===== src/rtl/nn_digit_uart_tx.sv =====
// nn_digit_uart_tx: queues classifier digits and sends each as one ASCII character, 8N1, LSB first.
// Build macro NN_DIGIT_TX_CRLF_EN appends CR and LF after every digit.
module nn_digit_uart_tx #(
  parameter int CLKS_PER_BIT = 868,
  parameter int FIFO_DEPTH   = 4
) (
  input  logic       clk,
  input  logic       reset,
  input  logic [3:0] digit_in,
  input  logic       valid_in,
  output logic       tx,
  output logic       busy,
  output logic       overflow
);
  localparam int PW = $clog2(FIFO_DEPTH);
  localparam int CW = $clog2(CLKS_PER_BIT);
  localparam logic [CW-1:0] BAUD_LAST = CW'(CLKS_PER_BIT - 1);
  localparam logic [CW-1:0] BAUD_ZERO = CW'(0);
  localparam logic [CW-1:0] BAUD_ONE  = CW'(1);
  localparam logic [PW:0]   CNT_ZERO  = (PW+1)'(0);
  localparam logic [PW:0]   CNT_ONE   = (PW+1)'(1);
  localparam logic [PW:0]   CNT_FULL  = (PW+1)'(FIFO_DEPTH);
  localparam logic [PW-1:0] PTR_ONE   = PW'(1);

  typedef enum logic [1:0] {IDLE = 2'd0, START = 2'd1, DATA = 2'd2, STOP = 2'd3} state_t;

  function automatic logic [7:0] encode_digit(input logic [3:0] d);
    logic [7:0] c;
    if (d <= 4'd9) c = {4'h3, d};
    else           c = 8'h3F;
    return c;
  endfunction

  state_t        r_state, w_state_nxt;
  logic [CW-1:0] r_baud, w_baud_nxt;
  logic [2:0]    r_bit, w_bit_nxt;
  logic [7:0]    r_byte, w_byte_nxt;
  logic          r_tx, r_busy, r_overflow;
  logic [3:0]    r_mem [FIFO_DEPTH];
  logic [PW-1:0] r_rd_ptr, r_wr_ptr;
  logic [PW:0]   r_count, w_count_nxt;
  logic          w_pop, w_push, w_drop, w_full, w_baud_done, w_tx_nxt, w_busy_nxt;
  logic [3:0]    w_head;
`ifdef NN_DIGIT_TX_CRLF_EN
  logic [1:0]    r_char, w_char_nxt;
  logic [3:0]    w_head_next;

  assign w_head_next = r_mem[r_rd_ptr + PTR_ONE];
`endif

  assign w_full      = (r_count == CNT_FULL);
  assign w_head      = r_mem[r_rd_ptr];
  assign w_baud_done = (r_baud == BAUD_LAST);
  // A pop in the same cycle frees the slot, so a full FIFO still accepts the push.
  assign w_push      = valid_in && (!w_full || w_pop);
  assign w_drop      = valid_in && w_full && !w_pop;

  // Next-state, baud/bit counters and character selection.
  always_comb begin
    w_state_nxt = r_state;
    w_baud_nxt  = r_baud + BAUD_ONE;
    w_bit_nxt   = r_bit;
    w_byte_nxt  = r_byte;
    w_pop       = 1'b0;
`ifdef NN_DIGIT_TX_CRLF_EN
    w_char_nxt  = r_char;
`endif
    case (r_state)
      IDLE: begin
        w_baud_nxt = BAUD_ZERO;
        if (r_count != CNT_ZERO) begin
          w_state_nxt = START;
          w_byte_nxt  = encode_digit(w_head);
`ifdef NN_DIGIT_TX_CRLF_EN
          w_char_nxt  = 2'd0;
`else
          w_pop       = 1'b1;
`endif
        end else begin
          w_state_nxt = IDLE;
        end
      end
      START: begin
        if (w_baud_done) begin
          w_state_nxt = DATA;
          w_baud_nxt  = BAUD_ZERO;
          w_bit_nxt   = 3'd0;
        end else begin
          w_state_nxt = START;
        end
      end
      DATA: begin
        if (w_baud_done) begin
          w_baud_nxt = BAUD_ZERO;
          if (r_bit == 3'd7) begin
            w_state_nxt = STOP;
          end else begin
            w_bit_nxt = r_bit + 3'd1;
          end
        end else begin
          w_state_nxt = DATA;
        end
      end
      STOP: begin
        if (w_baud_done) begin
          w_baud_nxt = BAUD_ZERO;
`ifdef NN_DIGIT_TX_CRLF_EN
          // The digit stays at the FIFO head until its LF has gone out.
          if (r_char != 2'd2) begin
            w_state_nxt = START;
            w_char_nxt  = r_char + 2'd1;
            w_byte_nxt  = (r_char == 2'd0) ? 8'h0D : 8'h0A;
          end else begin
            w_pop      = 1'b1;
            w_char_nxt = 2'd0;
            if (r_count > CNT_ONE) begin
              w_state_nxt = START;
              w_byte_nxt  = encode_digit(w_head_next);
            end else begin
              w_state_nxt = IDLE;
            end
          end
`else
          if (r_count != CNT_ZERO) begin
            w_pop       = 1'b1;
            w_state_nxt = START;
            w_byte_nxt  = encode_digit(w_head);
          end else begin
            w_state_nxt = IDLE;
          end
`endif
        end else begin
          w_state_nxt = STOP;
        end
      end
      default: begin
        w_state_nxt = IDLE;
        w_baud_nxt  = BAUD_ZERO;
      end
    endcase
  end

  // FIFO occupancy and the registered line/busy values derived from next state.
  always_comb begin
    case ({w_push, w_pop})
      2'b10:   w_count_nxt = r_count + CNT_ONE;
      2'b01:   w_count_nxt = r_count - CNT_ONE;
      default: w_count_nxt = r_count;
    endcase
    case (w_state_nxt)
      START:   w_tx_nxt = 1'b0;
      DATA:    w_tx_nxt = w_byte_nxt[w_bit_nxt];
      default: w_tx_nxt = 1'b1;
    endcase
    w_busy_nxt = (w_state_nxt != IDLE) || (w_count_nxt != CNT_ZERO);
  end

  // FSM and serialiser registers.
  always_ff @(posedge clk or posedge reset) begin
    if (reset) begin
      r_state <= IDLE;
      r_baud  <= BAUD_ZERO;
      r_bit   <= 3'd0;
      r_byte  <= 8'h00;
      r_tx    <= 1'b1;
      r_busy  <= 1'b0;
`ifdef NN_DIGIT_TX_CRLF_EN
      r_char  <= 2'd0;
`endif
    end else begin
      r_state <= w_state_nxt;
      r_baud  <= w_baud_nxt;
      r_bit   <= w_bit_nxt;
      r_byte  <= w_byte_nxt;
      r_tx    <= w_tx_nxt;
      r_busy  <= w_busy_nxt;
`ifdef NN_DIGIT_TX_CRLF_EN
      r_char  <= w_char_nxt;
`endif
    end
  end

  // Digit queue storage, pointers and the sticky drop flag.
  always_ff @(posedge clk or posedge reset) begin
    if (reset) begin
      for (int i = 0; i < FIFO_DEPTH; i++) r_mem[i] <= 4'd0;
      r_rd_ptr   <= PW'(0);
      r_wr_ptr   <= PW'(0);
      r_count    <= CNT_ZERO;
      r_overflow <= 1'b0;
    end else begin
      if (w_push) begin
        r_mem[r_wr_ptr] <= digit_in;
        r_wr_ptr        <= r_wr_ptr + PTR_ONE;
      end
      if (w_pop) r_rd_ptr <= r_rd_ptr + PTR_ONE;
      r_count    <= w_count_nxt;
      r_overflow <= r_overflow | w_drop;
    end
  end

  assign tx       = r_tx;
  assign busy     = r_busy;
  assign overflow = r_overflow;
endmodule

===== config.mk =====
export PLATFORM = ihp-sg13g2
export DESIGN_NAME = nn_digit_uart_tx
export DESIGN_NICKNAME = d
export VERILOG_FILES = /design/src/rtl/nn_digit_uart_tx.sv
export SDC_FILE = /design/constraint.sdc
export NUM_CORES = 1
export LEC_CHECK = 0
export ABC_AREA = 1
export BUFFER_PORTS_ARGS = -buffer_cell sg13g2_buf_2
export CORE_MARGIN = 24
export CORE_UTILIZATION = 55
export DETAILED_ROUTE_END_ITERATION = 10
export HOLD_SLACK_MARGIN = 0.03
export PLACE_DENSITY = 0.85
export SETUP_SLACK_MARGIN = 0.3
export SYNTH_ARGS = -nofsm -noshare
export SYNTH_HDL_FRONTEND = slang
export SYNTH_SLANG_ARGS = --single-unit

===== constraint.sdc =====
create_clock -name clk -period 3.5 [get_ports clk]
set_clock_uncertainty 0.2 [all_clocks]
set_input_delay 0.175 -clock clk [delete_from_list [all_inputs] [get_ports clk]]
set_output_delay 0.175 -clock clk [all_outputs]
set_load 0.01 [all_outputs]

==> summary.md, run 1 <==
| Metric | Value |
|---|---|
| Status | completed |
| Hold Fails Final Rpt | 0 |
| Clock Tree Buf Depth | 2 |
| Final worst slack | 1.68 ns |
| Reg2Reg Setup Slack | 1.68 ns |
| Tot GR Track Use | 4.91% |
| Power density over the cells | 284 mW/mm^2 |
| Vias in the first global route | 1892 |
| Max-capacitance violation count | 0 |
| Top achievable clock speed | 0.550 GHz |
| Post-placement cell area | 0.00455 sq mm |
| Cell types with the largest area share after synthesis | sg13g2_dfrbpq_1, sg13g2_nand2_1, sg13g2_inv_1, sg13g2_o21ai_1, sg13g2_nand3_1 |
| Tap cell count | 0 |
| Share of the synthesized area in the top cell type | 54.1% |
| Post-CTS setup-driven buffer insertion count | 0 |
| Clock tree from TritonCTS | built |
| Cell row count | 23 |
| Core area | 0.00780 sq mm |
| Average instance area after synthesis | 14.8 sq um |
| Number of H-tree levels | 3 |
| VDD IR max | 2.18 mV |
| Critical path data arrival time | 1.73 ns |
| Layout-stage area growth over the synthesis result | 8.42% |
| Synthesized cell area | 0.00444 sq mm |
| GRT overflow | 0 |
| Clock network latency to the later pin of the worst-skew pair | 0.23 ns |
| Pin count of the biggest net entering global routing | 9 |
| Worst Path Max Fanout | 8 |
| Pins over their fanout limit | 0 |
| Global-route wire length before repair | 10800 um |
| Least-Margin Pin Slew | 0.330 ns |
| Worst slack at placement | 1.72 ns |
| Number of antenna violations at the first check in global routing | 0 |
| Critical setup path kind | register to register |
| Worst slew margin relative to its limit | 86.9% |
| Number of cell instances on the worst register-to-register path | 13 |
| Sequential element share of the synthesized area | 54.1% |
| Path type of the worst min-delay path | register to register |
| Antenna-violating nets left | 0 |
| Top-level port count | 10 |
| Number of unique standard cell types used by synthesis | 22 |
| Number of iterations in the first detailed-routing pass | 4 |
| Total Negative Setup Slacks | 0 ns |
| Period minus WS final | 1.82 ns |
| Biggest area consumer among synthesized cells | sg13g2_dfrbpq_1 |
| Post-Syn Nets | 306 |
| Source of the critical timing path | r_baud[0] |
| Final standard cell area without fillers | 0.00481 sq mm |
| Dpl hpwl | 4870 um |
| WL per Instance | 19.3 um |
| Detailed Route Iter0 Violations | 133 |
| Final count of negative-setup-slack endpoints | 0 |
| Finished Layout Cells | 336 |
| Die ar. | 0.0190 sq mm |
| Destination of the critical timing path | tx |
| Number of buffers added by the clock tree synthesis step | 9 |
| Residual DRC count | 0 |
| Sum of internal, switching and leakage power | 0.00137 W |
| Clock input transition at the sequential cells of the worst setup and hold paths | 0.05 ns |
| Overall die width | 138 um |
| FF-to-FF End | tx |
| Root Driver | sg13g2_buf_4 |
| Post-cts sizing count | 0 |
| Number of buffers inserted by port buffering | 9 |
| Part of the cycle the worst path needs | 52.0% |
| Wirelength, routed | 6470 um |
| Final GP Congestion | 0.466 |
| Dominant register cell in the synthesized netlist | sg13g2_dfrbpq_1 |
| Final count of pins violating max slew | 0 |
| Type of element launching the critical path | register |
| Ratio of cells with drive above 1 in the final layout | 11.6% |
| Number of nets in the layout | 338 |
| Seq cells post-synth | 49 |
| Worst reg2reg startpoint | r_baud[0] |
| Cell count after placement | 314 |
| RSZ-0062 raised after global routing | no |
| Element type at the critical path end | register |
| Total number of clock tree sinks | 49 |
| Mapped Cells | 299 |
| Die Ht | 138 um |
| Number of inserted diodes | 0 |
| Lkg Pwr | 205 nW |
| Initial Utilization | 56.9% |
| Routed vias | 1927 |
| Endpoint required time on the critical path | 3.41 ns |
| Warnings, synthesis | 1 |
| Per-cell via count in the routed design | 5.74 |
| Fill cell instance count of the final layout | 425 |
[synth_stat cells (3+ instances only)]
master           count
sg13g2_nand3_1      20
sg13g2_nand2_1      74
sg13g2_nand2_2      12
sg13g2_nor2_1       23
sg13g2_nor2b_1       4
sg13g2_inv_1        42
sg13g2_nor2_2        5
sg13g2_nor3_1       10
sg13g2_xnor2_1       5
sg13g2_nand2b_1      3
sg13g2_dfrbpq_1     49
sg13g2_a21oi_1      13
sg13g2_o21ai_1      25
sg13g2_nand4_1       3
[cell type report]
cell class | instances | area (sq um) | area share [%]
inverters | 43 | 236 | 4.90
multi-input cells | 203 | 1760 | 36.5
clock buffers | 9 | 131 | 2.71
clock inverters | 7 | 38.1 | 0.792
flip-flops and latches | 49 | 2400 | 49.9
repair buffers | 25 | 252 | 5.24
[report_power, final]
group | switching, W | internal, W
Sequential | 0.0000434 | 0.000896
Clock | 0.000122 | 0.000101
Combinational | 0.000116 | 0.0000867
[worst min-delay path by stage]
stage                         start         to  slack, ns  depth (start not counted)
after floorplan           r_byte[6]  r_byte[6]       0.05                          2
after global placement    r_byte[7]  r_byte[7]       0.07                          2
after detailed placement  r_byte[7]  r_byte[7]       0.07                          2
after CTS                 r_byte[7]  r_byte[7]       0.08                          2
after global routing      r_byte[7]  r_byte[7]       0.09                          2
final                     r_byte[7]  r_byte[7]       0.08                          2
[per-stage QoR]
stage          hold WS, ns  utilization, %
2_1_floorplan       0.0536               -
5_1_grt             0.0926            61.7
3_5_place_dp        0.0652            58.3
6_report            0.0803            61.7
3_3_place_gp        0.0677            58.3
4_1_cts             0.0786            61.7
[cells in the final DEF, fill, tap and decap left out, drive strengths merged]
cell type,synthesis,final
nand4,3,3
nor2,28,28
nand3,20,20
o21ai,25,25
nor3,10,10
xor2,1,1
mux2,1,1
a21oi,13,13
buf,4,28
xnor2,5,5
dfrbpq,49,49
nor2b,6,6
dlygate4sd3,0,6
or2,1,1
nand2,86,86
nand2b,4,4
inv,43,50
[routing by layer]
metal,GRT usage [%],vias to the layer above,wire (um),part of all wire (%)
Metal5,0,-,0,0
Metal3,7.33,24,2710,42
Metal1,-,1046,-,-
Metal2,13.0,857,3650,56
Metal4,0,0,110,1.7
[logic make-up (layout without fill, tap and decap cells)]
group	Yosys count	in the layout	share of synthesized area (%)
compound gates	38	38	7.76
flops	49	49	54.1
mux	1	1	0.409
simple gates	158	158	29.4
xor+xnor	6	6	1.96
buf+inv	47	84	6.38
[state kept, by name (all words and copies together) (netlist names)]
name	flops
r_rd_ptr	2
r_mem	16
overflow	1
r_wr_ptr	2
r_state	2
r_byte	8
r_bit	3
tx	1
busy	1
r_count	3
r_baud	10
[timing repair]
item,4_1_cts,5_1_grt
hold buffers,6,0
endpoints found under the setup margin,0,0
endpoints found under the hold margin,20,0
[critical path, cell delays in order, from the launching register on]
cell             delay (ns)
sg13g2_dfrbpq_1        0.22
sg13g2_nand2_2         0.10
sg13g2_nor2_2          0.07
sg13g2_nand3_1         0.11
sg13g2_nand2_2         0.11
sg13g2_nand3_1         0.22
sg13g2_buf_1           0.22
sg13g2_nand2_2         0.07
sg13g2_nand3_1         0.08
sg13g2_nand2_1         0.05
sg13g2_nand2_1         0.06
sg13g2_nand2_1         0.04
sg13g2_nand3_1         0.08
sg13g2_a21oi_1         0.07
(Power assumes the default switching activity.)
==> run 2: changes to the inputs <==
- CORE_UTILIZATION: 55 -> 54
- PLACE_DENSITY: 0.85 -> 0.87
- clock period: 3.5 -> 1.6 ns (I/O delays scaled with it)
==> run 2 against run 1 <==
Compared with the run above: the run now ends with setup timing unresolved; setup slack worse by 1.7 ns; sequential cell count unchanged; clock power rose by 120%; global-route usage grew 0.89 points; register-to-register slack worse by 1.7 ns; combinational power grew to 2.7 times the previous value; first-iteration DRC count increased by 23%; critical path depth shrank 1; critical path type unchanged; critical endpoint unchanged; largest cell class unchanged.
==> summary.md, run 2 (synthesis gave the netlist of run 1 again) <==
| Metric | Value |
|---|---|
| Total number of clock tree sinks | 49 (unchanged) |
| Share of power burned in combinational logic | 17.5% (+2.6 points) |
| Pins over their fanout limit | 0 (unchanged) |
| Number of inserted diodes | 0 (unchanged) |
| Number of buffers inserted by port buffering | 9 (unchanged) |
| Residual DRC count | 0 (unchanged) |
| Power density over the cells | 571 mW/mm^2 (+100%) |
| Final core utilization | 68.9% (+7.2 points) |
| Worst Path Max Fanout | 6 (-2) |
| Ratio of cells with drive above 1 in the final layout | 26.7% (+15 points) |
| Clock input transition at the sequential cells of the worst setup and hold paths | 0.05 ns (about the same) |
| Period minus WS final | 1.66 ns (-0.158 ns) |
| Cell count after placement | 320 (+1.9%) |
| Final worst slack | -0.0613 ns (-1.74 ns) |
| Vias in the first global route | 2111 (+12%) |
| Area used by multi-input combinational logic | 0.00187 sq mm (+6.6%) |
| Tot GR Track Use | 5.80% (+0.89 points) |
| Core area | 0.00785 sq mm (+0.53%) |
| Worst slew margin relative to its limit | 90.8% (+4.0 points) |
| Tap cell count | 0 (unchanged) |
| Number of antenna violations at the first check in global routing | 0 (unchanged) |
| Layout-stage area growth over the synthesis result | 21.8% |
| Root Driver | sg13g2_buf_4 |
| Per-cell via count in the routed design | 5.83 (+1.6%) |
| Largest registers | r_mem (16), r_baud (10), r_byte (8) |
| Sum of internal, switching and leakage power | 0.00309 W (+130%) |
| Detailed Route Iter0 Violations | 164 (+23%) |
| Global-route Metal3 utilization | 8.07% (+0.74 points) |
| Critical setup path kind | register to register |
| Sequential share of power | 66.7% (-2.1 points) |
| Top achievable clock speed | 0.602 GHz (+9.5%) |
| Psw | 0.000662 W (+130%) |
| Antenna-violating nets left | 0 (unchanged) |
| Hold Fails Final Rpt | 0 (unchanged) |
| Worst slack at placement | 0.0218 ns (-1.70 ns) |
| Leading cell types in the layout, fill and taps excluded | sg13g2_nand2_1, sg13g2_buf_1, sg13g2_inv_1, sg13g2_dfrbpq_1, sg13g2_nand2_2 |
| VDD IR max | 6.44 mV (+200%) |
| Failing checks | setup timing |
| Initial Utilization | 56.6% (-0.30 points) |
| Max-capacitance violation count | 0 (unchanged) |
| Clock Tree Buf Depth | 2 (unchanged) |
| Dpl hpwl | 5220 um (+7.3%) |
| Wirelength, routed | 8230 um (+27%) |
| Cell-internal power | 0.00243 W (+120%) |
| Number of H-tree levels | 3 (unchanged) |
| Number of buffers added by the clock tree synthesis step | 9 (unchanged) |
| Most frequent standard cell in the layout excluding fill and tap cells | sg13g2_nand2_1 |
| Element type at the critical path end | register |
| Die Ht | 139 um (+0.60%) |
| RSZ-0062 raised after global routing | yes |
| Pin count of the biggest net entering global routing | 9 (unchanged) |
| Metal2 Resource Use GR | 15.6% (+2.6 points) |
| Type of element launching the critical path | register |
| Final GP Congestion | 0.468 (+0.39%) |
| Path type of the worst min-delay path | register to register |
| Cell row count | 23 (unchanged) |
| Max reg flops | 16 (unchanged) |
| Critical path data arrival time | 1.57 ns (-0.16 ns) |
| WL per Instance | 21.2 um (+9.9%) |
| Top-level port count | 10 (unchanged) |
| Switching share of power | 21.4% (+0.81 points) |
| Finished Layout Cells | 389 (+16%) |
| Part of the cycle the worst path needs | 104% (+52 points) |
| Final standard cell area without fillers | 0.00541 sq mm (+12%) |
| Clock network latency to the later pin of the worst-skew pair | 0.23 ns (about the same) |
| Overall die width | 139 um (+0.60%) |
| Global-route wire length before repair | 12700 um (+17%) |
| Routed vias | 2267 (+18%) |
| Post-placement cell area | 0.00461 sq mm (+1.5%) |
| Biggest register | r_mem |
| Lkg Pwr | 186 nW (-9.1%) |
| Final count of negative-setup-slack endpoints | 1 (+1) |
| Number of nets in the layout | 391 (+16%) |
| Status | finished, violations left |
| Endpoint required time on the critical path | 1.51 ns (-1.90 ns) |
| Final count of pins violating max slew | 0 (unchanged) |
| Number of iterations in the first detailed-routing pass | 4 (unchanged) |
| GR Metal4 Demand/Resource | 0.453% (+0.45 points) |
| Fill cell instance count of the final layout | 366 (-14%) |
| Die ar. | 0.0192 sq mm (+1.2%) |
| Clock power share | 15.8% (-0.5 points) |
| Least-Margin Pin Slew | 0.230 ns (-0.0996 ns) |
| Footprint of the flip-flops and latches | 0.00242 sq mm (+0.76%) |
| GRT overflow | 0 (unchanged) |
| Most congested layer reported by global routing | Metal2 |
| Clock tree from TritonCTS | built |
## run 2: changes by cell type in the layout (fill, tap and decap cells not counted), moves of 6 or more
cell / delta
sg13g2_nor2_1: -6
sg13g2_inv_1: -10
sg13g2_nand2_2: +14
sg13g2_dfrbpq_1: -10
sg13g2_buf_1: +36
sg13g2_buf_2: +14
sg13g2_inv_2: +10
sg13g2_nor2_2: +6
sg13g2_dfrbpq_2: +10
sg13g2_nand2_1: -14
## run 2: power groups by stage
stage / logic, W / registers, W / clock network (W)
5_1_grt: 0.000602 / 0.00208 / 0.000553
2_1_floorplan: 0.000362 / 0.00205 / 0
3_5_place_dp: 0.000453 / 0.00208 / 0
4_1_cts: 0.000511 / 0.00206 / 0.000497
6_report: 0.000539 / 0.00206 / 0.000489
3_3_place_gp: 0.000423 / 0.00207 / 0
## run 2: through the flow
stage | setup TNS [ns] | hold slack, ns
final | -0.0613 | 0.0858
after global routing | -0.277 | 0.104
after CTS | 0 | 0.0855
after detailed placement | 0 | 0.0638
after global placement | 0 | 0.0536
after floorplan | 0 | 0.00271
## run 2: per-layer routing
metal / vias up / wire, um
Metal4: 0 / 546
Metal2: 1008 / 4660
Metal3: 101 / 3030
Metal5: - / 0
Metal1: 1158 / -
## run 2: path summary, 6_finish.rpt
check	from	endpoint	slack, ns	cells after the start
max reg2reg	r_baud[1]	tx	-0.06	12
max	r_baud[1]	tx	-0.06	12
min in group asynchronous	reset	r_mem[11]	0.25	3
max in group asynchronous	reset	r_mem[5]	0.49	5
min reg2reg	r_wr_ptr[0]	r_wr_ptr[0]	0.09	1
min	r_wr_ptr[0]	r_wr_ptr[0]	0.09	1
## run 2: final cells by class
| type | instances | area share [%] |
|---|---|---|
| clock buffers | 9 | 2.42 |
| clock inverters | 7 | 0.705 |
| inverters | 43 | 4.70 |
| multi-input cells | 203 | 34.6 |
| flip-flops and latches | 49 | 44.7 |
| repair buffers | 78 | 12.8 |
## run 2: critical path: stages, from the launching register on
cell	delay, ns
sg13g2_dfrbpq_2	0.20
sg13g2_nand2_2	0.08
sg13g2_buf_1	0.09
sg13g2_nor3_2	0.16
sg13g2_nand4_1	0.24
sg13g2_nor2b_2	0.18
sg13g2_nor2_2	0.06
sg13g2_nor2_1	0.04
sg13g2_nand2_1	0.05
sg13g2_nand2_1	0.05
sg13g2_nand2_1	0.04
sg13g2_nand3_1	0.08
sg13g2_a21oi_1	0.08
## run 2: timing repair
item | 4_1_cts | 5_1_grt
hold buffers | 6 | 0
setup endpoints to repair | 26 | 40
gates cloned | 0 | 0
setup buffers | 37 | 10
pin swaps | 18 | 23
hold endpoints to repair | 26 | 0
resized for setup | 26 | 32
==> run 3: changes to the inputs <==
- ABC_AREA: 1 -> default
- CORE_ASPECT_RATIO: default -> 1.75
- CORE_MARGIN: 24 -> default
==> run 3 against run 2 <==
Compared with the run above: the flow still finishes with violations (setup timing); final cell count fell by 18%; synthesized cell count fell by 26%; setup slack got worse by 0.067 ns; critical endpoint unchanged; largest cell class unchanged.
==> summary.md, run 3 <==
| Metric | Value |
|---|---|
| Status | finished, violations left |
| Failing checks | setup timing |
| Dominant register cell in the synthesized netlist | sg13g2_dfrbpq_1 |
| GRT overflow | 0 (unchanged) |
| Number of nets in the layout | 321 (-18%) |
| Detailed Route Iter0 Violations | 137 (-16%) |
| Biggest area consumer among synthesized cells | sg13g2_dfrbpq_1 |
| RSZ-0062 raised after global routing | yes |
| Cell types with the largest area share after synthesis | sg13g2_dfrbpq_1, sg13g2_mux2_1, sg13g2_mux4_1, sg13g2_xnor2_1, sg13g2_nand2_1 |
| Most frequent cell after synthesis | sg13g2_dfrbpq_1 |
| Metal2 Resource Use GR | 21.0% (+5.4 points) |
| Clock input transition at the sequential cells of the worst setup and hold paths | 0.05 ns (about the same) |
| Vias in the first global route | 1832 (-13%) |
| Number of buffers inserted by port buffering | 9 (unchanged) |
| Type of element launching the critical path | register |
| Biggest register | r_mem |
| Overall die width | 103 um (-26%) |
| Tap cell count | 0 (unchanged) |
| Global-route Metal3 utilization | 7.26% (-0.80 points) |
| Warnings, synthesis | 1 (unchanged) |
| Number of buffers added by the clock tree synthesis step | 9 (unchanged) |
| Antenna-violating nets left | 0 (unchanged) |
| Endpoint required time on the critical path | 1.51 ns (about the same) |
| Wire length on Metal4 | 874 um (+60%) |
| Power density over the cells | 743 mW/mm^2 (+30%) |
| Path type of the worst min-delay path | register to register |
| Leading cell types in the layout, fill and taps excluded | sg13g2_buf_1, sg13g2_dfrbpq_1, sg13g2_buf_2 |
| Least-Margin Pin Slew | 0.245 ns (+0.0146 ns) |
| Wirelength, routed | 7840 um (-4.8%) |
| Detailed-routed wire length on Metal3 | 2280 um (-25%) |
| Pin count of the biggest net entering global routing | 9 (unchanged) |
| Clock Tree Buf Depth | 2 (unchanged) |
| Routed vias | 2030 (-10%) |
| Die Ht | 154 um (+11%) |
| Global-route wire length before repair | 11500 um (-9.2%) |
| Largest registers | r_mem (16), r_baud (10), r_byte (8) |
| GR Metal4 Demand/Resource | 0.246% (-0.21 points) |
| Period minus WS final | 1.73 ns (+0.0671 ns) |
| Top achievable clock speed | 0.579 GHz (-3.9%) |
| Cell row count | 31 (+35%) |
| Clock tree from TritonCTS | built |
| Number of antenna violations at the first check in global routing | 0 (unchanged) |
| Critical path data arrival time | 1.64 ns (+0.07 ns) |
| Sequential element share of the synthesized area | 54.7% (+0.60 points) |
| Core area | 0.00793 sq mm (+1.1%) |
| Metal2 layer wirelength in the final routing | 4680 um (+0.45%) |
| WL per Instance | 24.6 um (+16%) |
| Average instance area after synthesis | 19.8 sq um (+33%) |
| Worst slack at placement | -0.0431 ns (-0.0649 ns) |
| Tot GR Track Use | 6.63% (+0.84 points) |
| Critical setup path kind | register to register |
| Ratio of cells with drive above 1 in the final layout | 23.5% (-3.2 points) |
| Pins over their fanout limit | 0 (unchanged) |
| Root Driver | sg13g2_buf_4 |
| Top-level port count | 10 (unchanged) |
| Share of the synthesized area in the top cell type | 54.7% (+0.60 points) |
| Parity-gate share of the synthesized area counting xor and xnor cells | 5.62% (+3.7 points) |
| Final GP Congestion | 0.455 (-2.8%) |
| Max-capacitance violation count | 0 (unchanged) |
| Residual DRC count | 0 (unchanged) |
| Sum of internal, switching and leakage power | 0.00400 W (+29%) |
| Seq cells post-synth | 49 (unchanged) |
| Number of H-tree levels | 3 (unchanged) |
| Initial Utilization | 55.4% (-1.2 points) |
| Number of inserted diodes | 0 (unchanged) |
| Part of the cycle the worst path needs | 108% (+4.2 points) |
| Synthesized cell area | 0.00439 sq mm (-1.1%) |
| Fill cell instance count of the final layout | 347 (-5.2%) |
| Dpl hpwl | 5070 um (-2.9%) |
| Layout-stage area growth over the synthesis result | 22.5% |
| Worst Path Max Fanout | 5 (-1) |
| Most congested layer reported by global routing | Metal2 |
| Total Negative Setup Slacks | -0.871 ns (-0.809 ns) |
| Die ar. | 0.0159 sq mm (-17%) |
| Final worst slack | -0.128 ns (-0.0671 ns) |
| Worst slew margin relative to its limit | 90.2% (-0.58 points) |
| Element type at the critical path end | register |
| Mapped Cells | 222 (-26%) |
| Most frequent standard cell in the layout excluding fill and tap cells | sg13g2_buf_1 |
| Hold Fails Final Rpt | 0 (unchanged) |
| Most numerous cell types in the synthesized netlist | sg13g2_dfrbpq_1, sg13g2_mux2_1, sg13g2_nand2_1 |
| Simple-gate area share of the yosys netlist | 17.1% (-12 points) |
| Max reg flops | 16 (unchanged) |
| Clock network latency to the later pin of the worst-skew pair | 0.23 ns (about the same) |
| Combinational family with the most area after synthesis | simple AND/OR/NAND/NOR gates |
| Total number of clock tree sinks | 49 (unchanged) |
| Synthesized-area fraction occupied by ao, oa, aoi and oai cells | 4.59% (-3.2 points) |
| Hold Slack | 0.0797 ns (-0.00610 ns) |
| VDD IR max | 9.57 mV (+49%) |
| Number of iterations in the first detailed-routing pass | 4 (unchanged) |
| Per-cell via count in the routed design | 6.36 (+9.2%) |
| Final count of pins violating max slew | 0 (unchanged) |
| Share of cell area taken by muxes after synthesis | 13.4% (+13 points) |
| Final count of negative-setup-slack endpoints | 13 (+12) |
| Lkg Pwr | 199 nW (+6.7%) |
| Post-Syn Nets | 229 (-25%) |
| Number of unique standard cell types used by synthesis | 31 (+41%) |
## run 3: area by class of cell
cell class              count  area, sq um  share of cell area [%]
multi-input cells         148         1860                    34.5
repair buffers             88          840                    15.6
inverters                  18          103                    1.92
clock buffers               9          131                    2.43
flip-flops and latches     49         2410                    44.8
clock inverters             7         38.1                   0.709
## run 3: final timing paths
kind / startpoint / end / slack [ns] / cells after the start
worst max register to register: r_baud[6] / tx / -0.13 / 9
min in group asynchronous: reset / r_wr_ptr[1] / 0.26 / 3
worst max-delay path: r_baud[6] / tx / -0.13 / 9
max in group asynchronous: reset / r_byte[1] / 0.47 / 5
worst min register to register: r_byte[6] / r_byte[6] / 0.08 / 1
worst min-delay path: r_byte[6] / r_byte[6] / 0.08 / 1
## run 3: power breakdown
| group | switching [W] | internal, W |
|---|---|---|
| clock | 0.000274 | 0.000220 |
| combinational | 0.000438 | 0.000642 |
| sequential | 0.000191 | 0.00223 |
## run 3: metrics by stage
step	utilization, %	cells	cell area [sq um]
after global routing	67.8	319	5380
after global placement	59.8	268	4740
after detailed placement	59.8	268	4740
final	67.8	319	5380
after floorplan	-	222	4430
after CTS	66.1	307	5240
## run 3: worst max-delay path: stages, from the launching register on
cell	delay (ns)
sg13g2_dfrbpq_2	0.20
sg13g2_nor2b_2	0.16
sg13g2_buf_2	0.12
sg13g2_nand4_1	0.20
sg13g2_or2_1	0.16
sg13g2_a221oi_1	0.22
sg13g2_buf_2	0.15
sg13g2_inv_2	0.03
sg13g2_nand3_1	0.03
sg13g2_and4_1	0.14
## run 3: repair_timing
action,CTS,global route
endpoints found under the setup margin,34,44
gates cloned,0,0
resized for setup,19,15
setup buffers,17,12
hold endpoints to repair,26,0
hold buffers,6,0
pin swaps,9,23
## run 3: cells by family after synthesis
kind of cell              count (synthesis)
and+or+nand+nor                          84
DFF                                      49
muxes                                    27
buffers and inverters                    25
AOI/OAI and AO/OA                        20
xor gates and xnor gates                 17
## run 3: metal layers
metal,part of all wire (%),up-vias
Metal5,0,-
Metal4,11,0
Metal3,29,137
Metal2,60,901
Metal1,-,992
